File: src/rtl/pc_sequencer.sv
// IF-stage program counter: boots to RESET_VECTOR, steps by STEP, buffers redirects seen during a stall.
// Define PC_SEQ_MISALIGN_EN to send misaligned redirect targets to TRAP_VECTOR instead.
module pc_sequencer #(
    parameter int              XLEN         = 32,
    parameter logic [XLEN-1:0] RESET_VECTOR = '0,
    parameter int              STEP         = 4,
    parameter logic [XLEN-1:0] TRAP_VECTOR  = XLEN'(32'h0000_0100)
) (
    input  logic            CLK,
    input  logic            RESET,
    input  logic            BUSYWAIT,
    input  logic            FLUSH_EN,
    input  logic [XLEN-1:0] FLUSH_TARGET,
    output logic [XLEN-1:0] PC,
    output logic [XLEN-1:0] PC_PLUS_STEP,
    output logic            PC_VALID,
    output logic            REDIRECT_PENDING,
    output logic            MISALIGN_TRAP,
    output logic [1:0]      STATE_DBG
);

    typedef enum logic [1:0] {
        BOOT = 2'd0,
        RUN  = 2'd1,
        HOLD = 2'd2
    } state_t;

    localparam logic [XLEN-1:0] STEP_W = XLEN'(STEP);

    state_t          state;
    logic [XLEN-1:0] pending;
    logic [XLEN-1:0] sel_target;
    logic [XLEN-1:0] commit_target;
    logic            commit_misalign;

    // Stall/redirect contract: BUSYWAIT is a level stall (1 = PC holds this edge);
    // FLUSH_EN is a one-cycle request sampled on every edge outside BOOT. A request seen
    // while stalled is kept in a single pending slot (latest wins) and committed on the
    // first unstalled edge, where a fresh FLUSH_EN on that same edge takes priority.
    assign sel_target = (state == HOLD && !FLUSH_EN) ? pending : FLUSH_TARGET;

`ifdef PC_SEQ_MISALIGN_EN
    assign commit_misalign = (sel_target[1:0] != 2'b00);
`else
    assign commit_misalign = 1'b0;
`endif

    assign commit_target = commit_misalign ? TRAP_VECTOR : sel_target;
    assign PC_PLUS_STEP  = PC + STEP_W;
    assign STATE_DBG     = state;

    always_ff @(posedge CLK or negedge RESET) begin
        if (!RESET) begin
            state            <= BOOT;
            PC               <= RESET_VECTOR;
            PC_VALID         <= 1'b0;
            pending          <= '0;
            REDIRECT_PENDING <= 1'b0;
            MISALIGN_TRAP    <= 1'b0;
        end else begin
            MISALIGN_TRAP <= 1'b0;
            case (state)
                // One-cycle bubble so the first valid fetch is RESET_VECTOR itself.
                BOOT: begin
                    state    <= RUN;
                    PC_VALID <= 1'b1;
                end
                RUN: begin
                    if (BUSYWAIT) begin
                        if (FLUSH_EN) begin
                            pending          <= FLUSH_TARGET;
                            REDIRECT_PENDING <= 1'b1;
                            state            <= HOLD;
                        end
                    end else if (FLUSH_EN) begin
                        PC            <= commit_target;
                        MISALIGN_TRAP <= commit_misalign;
                    end else begin
                        PC <= PC_PLUS_STEP;
                    end
                end
                HOLD: begin
                    if (BUSYWAIT) begin
                        if (FLUSH_EN) begin
                            pending <= FLUSH_TARGET;
                        end
                    end else begin
                        PC               <= commit_target;
                        MISALIGN_TRAP    <= commit_misalign;
                        REDIRECT_PENDING <= 1'b0;
                        state            <= RUN;
                    end
                end
                default: state <= BOOT;
            endcase
        end
    end

endmodule

File: config.mk
export PLATFORM = asap7
export DESIGN_NAME = pc_sequencer
export DESIGN_NICKNAME = d
export VERILOG_FILES = /design/src/rtl/pc_sequencer.sv
export SDC_FILE = /design/constraint.sdc
export NUM_CORES = 1
export LEC_CHECK = 0
export BUFFER_PORTS_ARGS = -buffer_cell BUFx2_ASAP7_75t_R
export CORE_ASPECT_RATIO = 0.8
export CORE_UTILIZATION = 43
export CORNER = TC
export CTS_BUF_LIST = BUFx4_ASAP7_75t_R BUFx8_ASAP7_75t_R
export DETAILED_ROUTE_END_ITERATION = 16
export PLACE_DENSITY = 0.69
export SYNTH_ARGS = -nofsm -noshare
export SYNTH_HDL_FRONTEND = slang
export SYNTH_SLANG_ARGS = --single-unit
File: constraint.sdc
# times in ps, capacitances in fF
create_clock -name CLK -period 360 [get_ports CLK]
set_input_delay 18 -clock CLK [delete_from_list [all_inputs] [get_ports CLK]]
set_output_delay 18 -clock CLK [all_outputs]
set_load 5 [all_outputs]
==> flow_metrics.env, run 1 <==
export IMPL_cp_data_arrival_time_ps=361
export IMPL_synth_flop_cell="DFFASRHQNx1"
export IMPL_final_antenna_net_count=0
export IMPL_place_area_sq_um=77.1
export IMPL_combPwrFrac=0.596
export IMPL_start_util=0.439
export IMPL_final_cell_mix="BUFx2, DFFASRHQNx1, TIEHIx1"
export IMPL_critPathMaxFanout=6
export IMPL_drive_gt1_frac=0.452
export IMPL_gp_congestion=0.596
export IMPL_outcome="finished, violations left"
export IMPL_ir_drop_mv=5.01
export IMPL_layout_commonest_cell="BUFx2"
export IMPL_path_class="reg2out"
export IMPL_finClkSkew_ps=3.38
export IMPL_ios=105
export IMPL_postSynthCellCount=477
export IMPL_core_sq_um=148
export IMPL_setup_viol=16
export IMPL_remaining_drc_errors=0
export IMPL_grt_max_degree=62
export IMPL_power_switching_uw=591
export IMPL_post_route_period_util=1.05
export IMPL_die_w_um=15.7
export IMPL_diodes=0
export IMPL_die_area_sq_um=204
export IMPL_p_int_uw=765
export IMPL_maxSlewHeadroom=0.411
export IMPL_worst_pin_slew_ps=189
export IMPL_dr_pass1_iters=4
export IMPL_nets=784
export IMPL_synth_area_sq_um=64.8
export IMPL_yosysWarnings=1
export IMPL_clock_latency_ps=63
export IMPL_totalWireLength_mm=1.80
export IMPL_critPathMostFrequentCell="BUFx6f"
export IMPL_cts_tree="done"
export IMPL_fin_ws_ps=-19.2
export IMPL_dpl_hpwl_mm=1.23
export IMPL_place_inst=715
export IMPL_slowest_delay_ps=64
export IMPL_grt_pass1_vias=5341
export IMPL_critPathCaptureType="output port"
export IMPL_first_iter_violations=245
export IMPL_fin_area_sq_um=88.8
export IMPL_areaGrowthSynthToFinish_pct=36.9
export IMPL_pwr_share_seq=0.291
export IMPL_cts_max_path_buffers=2
export IMPL_vias_per_cell=7.11
export IMPL_cp_start_kind="flop"
export IMPL_fmax_mhz=2640
export IMPL_via_count=5919
export IMPL_cap_violations=0
export IMPL_htree_levels=3
export IMPL_slew_violations=0
export IMPL_fp_dieH_um=13.0
export IMPL_cts_sinks=68
export IMPL_path_cells="OR5x1 > OR4x1 > BUFx6f > NOR3x2 > AND3x1 > XNOR2x2 > BUFx6f"
export IMPL_wl_per_cell_um=2.16
export IMPL_synth_distinct_cells=35
export IMPL_final_hold_viol_count=0
export IMPL_cp_required_ps=342
export IMPL_grt_setup_unrepaired="yes"
export IMPL_period_needed_ps=379
export IMPL_p_sw_frac=0.436
export IMPL_synth_seq_area_share=0.398
export IMPL_hold_path_class="in2async"
export IMPL_ys_ff_latch=68
export IMPL_syn_avg_cell_area_sq_um=0.136
export IMPL_grtUsageTotal=0.107
export IMPL_grt_remaining_overflow=0
export IMPL_pwr_share_clk=0.112
export IMPL_instances_no_fill=832
export IMPL_grt_pass1_wl_mm=2.76
export IMPL_ff2ff_path_depth=7
export IMPL_slowest_stage="DFFASRHQNx1"
export IMPL_clock_root_buffer="BUFx4"
export IMPL_violations="setup timing"
export IMPL_rows=40
export IMPL_leakagePower_uw=0.0669
export IMPL_cts_clk_slew_worst_paths_ps=21
export IMPL_async_flop_share=1.00
export IMPL_cts_made_buffers=9
export IMPL_powerDensity_mw_per_mm2=15300
export IMPL_portBuffers=103
[worst max-delay path: cells and delay by family, from the launching register on]
family,cells,cell delay (ps)
AND/OR/NAND/NOR,4,148
buffers and inverters,2,45
flip-flops,1,64
XOR/XNOR,1,38
[timing repair]
action / CTS / global route
setup buffers: 26 / 12
pin swaps: 22 / 24
hold buffers: 66 / 0
gates resized for setup: 47 / 21
cloned: 0 / 0
endpoints found under the hold margin: 80 / 0
setup endpoints to repair: 18 / 23
[kinds of logic (layout without fill, tap and decap cells)]
| kind of cell | count (synthesis) | count (layout) | synth area share |
|---|---|---|---|
| simple gates | 160 | 160 | 0.228 |
| compound gates | 145 | 145 | 0.245 |
| buf+inv | 81 | 289 | 0.0762 |
| flops | 68 | 68 | 0.398 |
| xor+xnor | 21 | 21 | 0.0519 |
| other cells | 2 | 69 | 0.00135 |
[per-stage QoR]
step	total power (uW)	hold WS, ps	worst slack [ps]	utilization	TNS [ps]
detailed placement	1120	44.8	24.0	0.523	0
global route	1400	2.00	-29.9	0.602	-375
floorplan	936	-3.16	-10.5	-	-20.5
CTS	1330	2.74	-22.7	0.590	-191
global placement	1120	44.7	27.2	0.523	0
finish	1360	2.37	-19.2	0.602	-158
[layout make-up]
type	instances	area, sq um
Fill cell	758	58.8
Multi-Input combinational cell	326	34.7
Clock inverter	2	0.117
Inverter	44	1.92
Tap cell	80	2.33
Timing Repair Buffer	230	19.4
Clock buffer	13	1.47
Tie cell	69	3.02
Sequential cell	68	25.8
[metal layers]
| metal | vias up | GRT usage | wire (um) | share of wire |
|---|---|---|---|---|
| M4 | 71 | 0.0430 | 289 | 0.16 |
| M6 | 0 | 0 | 0 | 0 |
| M3 | 546 | 0.193 | 800 | 0.44 |
| M1 | 2129 | - | - | - |
| M2 | 3171 | 0.267 | 657 | 0.36 |
| M5 | 2 | 0.0232 | 53 | 0.029 |
| M7 | - | 0 | 0 | 0 |
[cell usage after synthesis, types with 3 or more instances]
cell type / instances / share of area
OR4x1: 23 / 0.036
BUFx4f: 4 / 0.0072
AO32x1: 4 / 0.0072
OR5x1: 4 / 0.0072
NAND2x1: 18 / 0.024
INVx1: 44 / 0.030
OA211x2: 7 / 0.013
DFFASRHQNx1: 68 / 0.40
AOI21x1: 4 / 0.0072
XNOR2x2: 20 / 0.049
AO221x1: 15 / 0.034
OR2x2: 9 / 0.012
OA21x2: 24 / 0.038
OAI22x1: 4 / 0.0090
AND3x1: 10 / 0.013
AO21x1: 62 / 0.084
NOR2x1: 57 / 0.077
OAI21x1: 12 / 0.022
OA22x2: 4 / 0.0090
AND2x2: 16 / 0.022
BUFx2: 31 / 0.035
OR3x1: 14 / 0.019
NOR3x1: 3 / 0.0074
AO22x1: 4 / 0.0081
[power by group through the flow]
stage	sequential, uW	clock (uW)	combinational [uW]
2_1_floorplan	404	0	532
3_3_place_gp	402	0	714
3_5_place_dp	405	0	717
4_1_cts	394	154	787
5_1_grt	400	160	837
6_report	395	152	808
[path summary, 6_finish.rpt]
kind / endpoint / start / slack (ps)
setup / recovery: PC_PLUS_STEP[31] / PC[6] / -19
hold / removal: PC[21] / RESET / 2
setup reg to reg: PC[30] / PC[6] / 22
hold reg to reg: PC[1] / PC[1] / 58
max in group asynchronous: pending[3] / RESET / 251
min in group CLK: PC[0] / FLUSH_TARGET[0] / 6
[flip-flops by register name, indices dropped and copies added (netlist names)]
| name | count |
|---|---|
| STATE_DBG | 2 |
| PC | 32 |
| REDIRECT_PENDING | 1 |
| PC_VALID | 1 |
| pending | 32 |
No activity file was read; power rests on OpenSTA's default activity.
==> run 2, diff against run 1 <==
- BUFFER_PORTS_ARGS: -buffer_cell BUFx2_ASAP7_75t_R -> default
- DONT_BUFFER_PORTS: default -> 1
- PLACE_DENSITY: 0.69 -> default
==> flow_metrics.env, run 2 (synthesis gave the netlist of run 1 again) <==
export IMPL_outcome="finished, violations left"
export IMPL_violations="setup timing"
export IMPL_die_w_um=15.7
export IMPL_start_util=0.439
export IMPL_nFillCells=807
export IMPL_rows=40
export IMPL_worst_pin_slew_ps=144
export IMPL_core_sq_um=148
export IMPL_htree_levels=3
export IMPL_cap_violations=0
export IMPL_leakagePower_uw=0.0585
export IMPL_slowest_delay_ps=63
export IMPL_grt_pass1_wl_mm=2.69
export IMPL_wl_per_cell_um=2.33
export IMPL_drt_m2_wl_um=697
export IMPL_place_area_sq_um=69.4
export IMPL_path_class="reg2out"
export IMPL_critPathMaxFanout=5
export IMPL_cts_sinks=68
export IMPL_first_iter_violations=180
export IMPL_setup_viol=8
export IMPL_layout_commonest_cell="BUFx2"
export IMPL_dr_pass1_iters=4
export IMPL_clock_root_buffer="BUFx4"
export IMPL_slowest_stage="DFFASRHQNx1"
export IMPL_hold_path_class="in2reg"
export IMPL_grt_setup_unrepaired="yes"
export IMPL_finish_utilization=0.558
export IMPL_vias_per_cell=7.31
export IMPL_cp_required_ps=342
export IMPL_fin_area_sq_um=82.4
export IMPL_period_needed_ps=372
export IMPL_totalWireLength_mm=1.77
export IMPL_die_area_sq_um=204
export IMPL_powerDensity_mw_per_mm2=15200
export IMPL_grt_remaining_overflow=0
export IMPL_fin_ws_ps=-12.2
export IMPL_cts_tree="done"
export IMPL_dpl_hpwl_mm=1.17
export IMPL_m3_length_um=786
export IMPL_slew_violations=0
export IMPL_maxSlewHeadroom=0.550
export IMPL_via_count=5568
export IMPL_fmax_mhz=2690
export IMPL_grt_max_degree=69
export IMPL_portBuffers=0
export IMPL_clock_latency_ps=64
export IMPL_ios=105
export IMPL_drive_gt1_frac=0.396
export IMPL_cts_clk_slew_worst_paths_ps=23
export IMPL_cp_start_kind="flop"
export IMPL_remaining_drc_errors=0
export IMPL_nets=713
export IMPL_path_cells="OR5x1 > OR4x2 > BUFx3 > OR4x1 > XNOR2x2"
export IMPL_final_antenna_net_count=0
export IMPL_cts_max_path_buffers=2
export IMPL_finClkSkew_ps=3.87
export IMPL_critPathCaptureType="output port"
export IMPL_final_hold_viol_count=0
export IMPL_cts_made_buffers=9
export IMPL_final_cell_mix="BUFx2, DFFASRHQNx1, TIEHIx1"
export IMPL_cp_data_arrival_time_ps=354
export IMPL_wl_m4_um=225
export IMPL_gp_congestion=0.591
export IMPL_fp_dieH_um=13.0
export IMPL_post_route_period_util=1.03
export IMPL_ir_drop_mv=5.15
export IMPL_diodes=0
export IMPL_grt_pass1_vias=5005
export IMPL_areaGrowthSynthToFinish_pct=27.1
export IMPL_grtUsageTotal=0.105
-- run 2: worst paths after layout --
path | start | end | slack [ps] | cells past startpoint
max | PC[5] | PC_PLUS_STEP[16] | -12 | 5
min | FLUSH_EN | PC[23] | 3 | 4
max reg2reg | PC[5] | PC[30] | 16 | 7
min reg2reg | PC[1] | PC[1] | 59 | 1
max in group asynchronous | RESET | PC[11] | 301 | 4
min in group asynchronous | RESET | pending[28] | 6 | 4
-- run 2: report_power, final --
part / leakage, uW / internal [uW] / total [uW] / switching [uW]
Sequential: 0.0118 / 321 / 404 / 83.0
Clock: 0.00189 / 74.9 / 155 / 80.2
Combinational: 0.0448 / 284 / 689 / 405
Total: 0.0585 / 680 / 1250 / 568
-- run 2: metrics by stage --
step                setup TNS, ps  cells  power [uW]  worst slack, ps  hold WS [ps]
detailed placement              0    612        1010             30.2        -0.723
finish                      -60.0    762        1250            -12.2          2.99
CTS                         -59.5    749        1230            -15.4         0.223
global placement                0    612        1000             35.7        -0.987
floorplan                   -20.5    544         936            -10.5         -3.16
global route                 -173    762        1290            -23.1          1.52
-- run 2: area by class of cell --
type	instances	area [sq um]	share of cell area
repair buffers	159	13.0	0.158
clock buffers	14	1.50	0.0182
inverters	44	1.92	0.0234
tie cells	69	3.02	0.0366
clock inverters	2	0.117	0.00142
well taps	80	2.33	0.0283
multi-input cells	326	34.7	0.422
flip-flops and latches	68	25.8	0.313
-- run 2: critical path, delay by kind of cell (launching register included) --
kind / cells / cell delay [ps]
XOR/XNOR: 1 / 42
AND/OR/NAND/NOR: 3 / 155
buffers and inverters: 1 / 28
flip-flops: 1 / 63
-- run 2: layer usage --
layer / part of all wire / up-vias / global-route usage
M3: 0.44 / 415 / 0.193
M7: 0 / - / 0
M6: 0 / 0 / 0
M1: - / 1989 / -
M2: 0.39 / 3086 / 0.260
M4: 0.13 / 78 / 0.0410
M5: 0.036 / 0 / 0.0253
-- run 2: what timing repair did --
action / 4_1_cts / 5_1_grt
setup buffers: 13 / 11
endpoints found under the hold margin: 131 / 2
pin swaps: 12 / 12
endpoints found under the setup margin: 15 / 16
hold buffers: 108 / 2
==> run 3, diff against run 2 <==
- REMOVE_ABC_BUFFERS: default -> 1
==> flow_metrics.env, run 3 (synthesis gave the netlist of run 1 again) <==
export IMPL_outcome="finished, violations left"
export IMPL_violations="setup timing"
export IMPL_maxSlewHeadroom=0.542
export IMPL_via_count=5591
export IMPL_gp_congestion=0.556
export IMPL_final_cell_mix="BUFx2, DFFASRHQNx1, TIEHIx1"
export IMPL_final_hold_viol_count=0
export IMPL_critPathMaxFanout=6
export IMPL_first_iter_violations=158
export IMPL_die_area_sq_um=204
export IMPL_wl_per_cell_um=2.32
export IMPL_totalWireLength_mm=1.76
export IMPL_critPathCaptureType="output port"
export IMPL_post_route_period_util=1.03
export IMPL_cp_start_kind="flop"
export IMPL_vias_per_cell=7.38
export IMPL_ir_drop_mv=4.06
export IMPL_grt_pass1_wl_mm=2.70
export IMPL_cts_clk_slew_worst_paths_ps=22
export IMPL_portBuffers=0
export IMPL_diodes=0
export IMPL_cp_data_arrival_time_ps=353
export IMPL_htree_levels=3
export IMPL_grt_max_degree=69
export IMPL_dpl_hpwl_mm=1.12
export IMPL_grt_remaining_overflow=0
export IMPL_cts_sinks=68
export IMPL_setup_viol=10
export IMPL_finish_utilization=0.552
export IMPL_grt_pass1_vias=5032
export IMPL_ff2ff_path_depth=8
export IMPL_final_antenna_net_count=0
export IMPL_hold_path_class="in2reg"
export IMPL_areaGrowthSynthToFinish_pct=25.7
export IMPL_clock_root_buffer="BUFx4"
export IMPL_finClkSkew_ps=3.88
export IMPL_cp_required_ps=342
export IMPL_slew_violations=0
export IMPL_core_sq_um=148
export IMPL_grtUsageTotal=0.107
export IMPL_layout_commonest_cell="BUFx2"
export IMPL_cts_max_path_buffers=2
export IMPL_start_util=0.439
export IMPL_leakagePower_uw=0.0571
export IMPL_drive_gt1_frac=0.391
export IMPL_cap_violations=0
export IMPL_nets=710
export IMPL_cts_tree="done"
export IMPL_fin_ws_ps=-11.1
export IMPL_remaining_drc_errors=0
export IMPL_power_uw=1230
export IMPL_die_w_um=15.7
export IMPL_period_needed_ps=371
export IMPL_clock_latency_ps=64
export IMPL_grt_setup_unrepaired="yes"
export IMPL_powerDensity_mw_per_mm2=15100
export IMPL_hold_path_depth=3
export IMPL_reg2reg_slack_ps=22
export IMPL_path_class="reg2out"
export IMPL_fmax_mhz=2690
export IMPL_rows=40
export IMPL_fp_dieH_um=13.0
export IMPL_dr_pass1_iters=3
export IMPL_ios=105
export IMPL_worst_pin_slew_ps=146
export IMPL_cts_made_buffers=9
==> run 3: repair_timing <==
item	CTS	global route
endpoints found under the setup margin	16	17
setup buffers	17	4
pin swaps	17	13
hold endpoints to repair	133	3
hold buffers	107	2
==> run 3: worst max-delay path, stage by stage (launching register included) <==
cell and delay, ps:
DFFASRHQNx1 64, OR5x1 56, OR4x1 49, BUFx3 30, OR3x2 43, OAI21x1 19, AND2x4 26
==> run 3: metrics by stage <==
step	setup TNS (ps)	cell area, sq um	hold WS, ps	setup slack [ps]	instances
2_1_floorplan	-2506	64.7	-3.16	-87.8	507
3_3_place_gp	0	69.5	-1.29	31.4	613
3_5_place_dp	0	69.5	-1.20	26.7	613
4_1_cts	-91.4	80.9	0.438	-12.1	752
5_1_grt	-206	81.5	2.22	-20.2	758
6_report	-85.7	81.5	4.02	-11.1	758
==> run 3: final cells by class <==
class	instances	area (sq um)
fillers	814	66.0
multi-input cells	326	34.4
flip-flops and latches	68	25.8
repair buffers	156	12.6
tie cells	69	3.02
well taps	80	2.33
inverters	44	1.92
clock buffers	12	1.22
clock inverters	3	0.175
==> run 3: routing by layer <==
metal / wire length, um / share of wire / vias to the layer above / GRT usage
M2: 657 / 0.37 / 3078 / 0.249
M7: 0 / 0 / - / 0
M5: 48 / 0.027 / 0 / 0.0236
M4: 246 / 0.14 / 63 / 0.0472
M1: - / - / 1983 / -
M6: 0 / 0 / 0 / 0
M3: 808 / 0.46 / 467 / 0.205
==> run 3: report_power, final <==
part	switching, uW	total [uW]	internal (uW)
Sequential	82.0	403	321
Combinational	404	684	281
Clock	78.6	140	61.5
Total	564	1230	663
==> run 3: final timing paths <==
kind,startpoint,endpoint
setup / recovery,PC[6],PC_PLUS_STEP[20]
hold / removal,BUSYWAIT,PC[13]
setup reg to reg,PC[6],PC[24]
hold reg to reg,PC[1],PC[1]
max in group asynchronous,RESET,PC[28]
min in group asynchronous,RESET,pending[19]
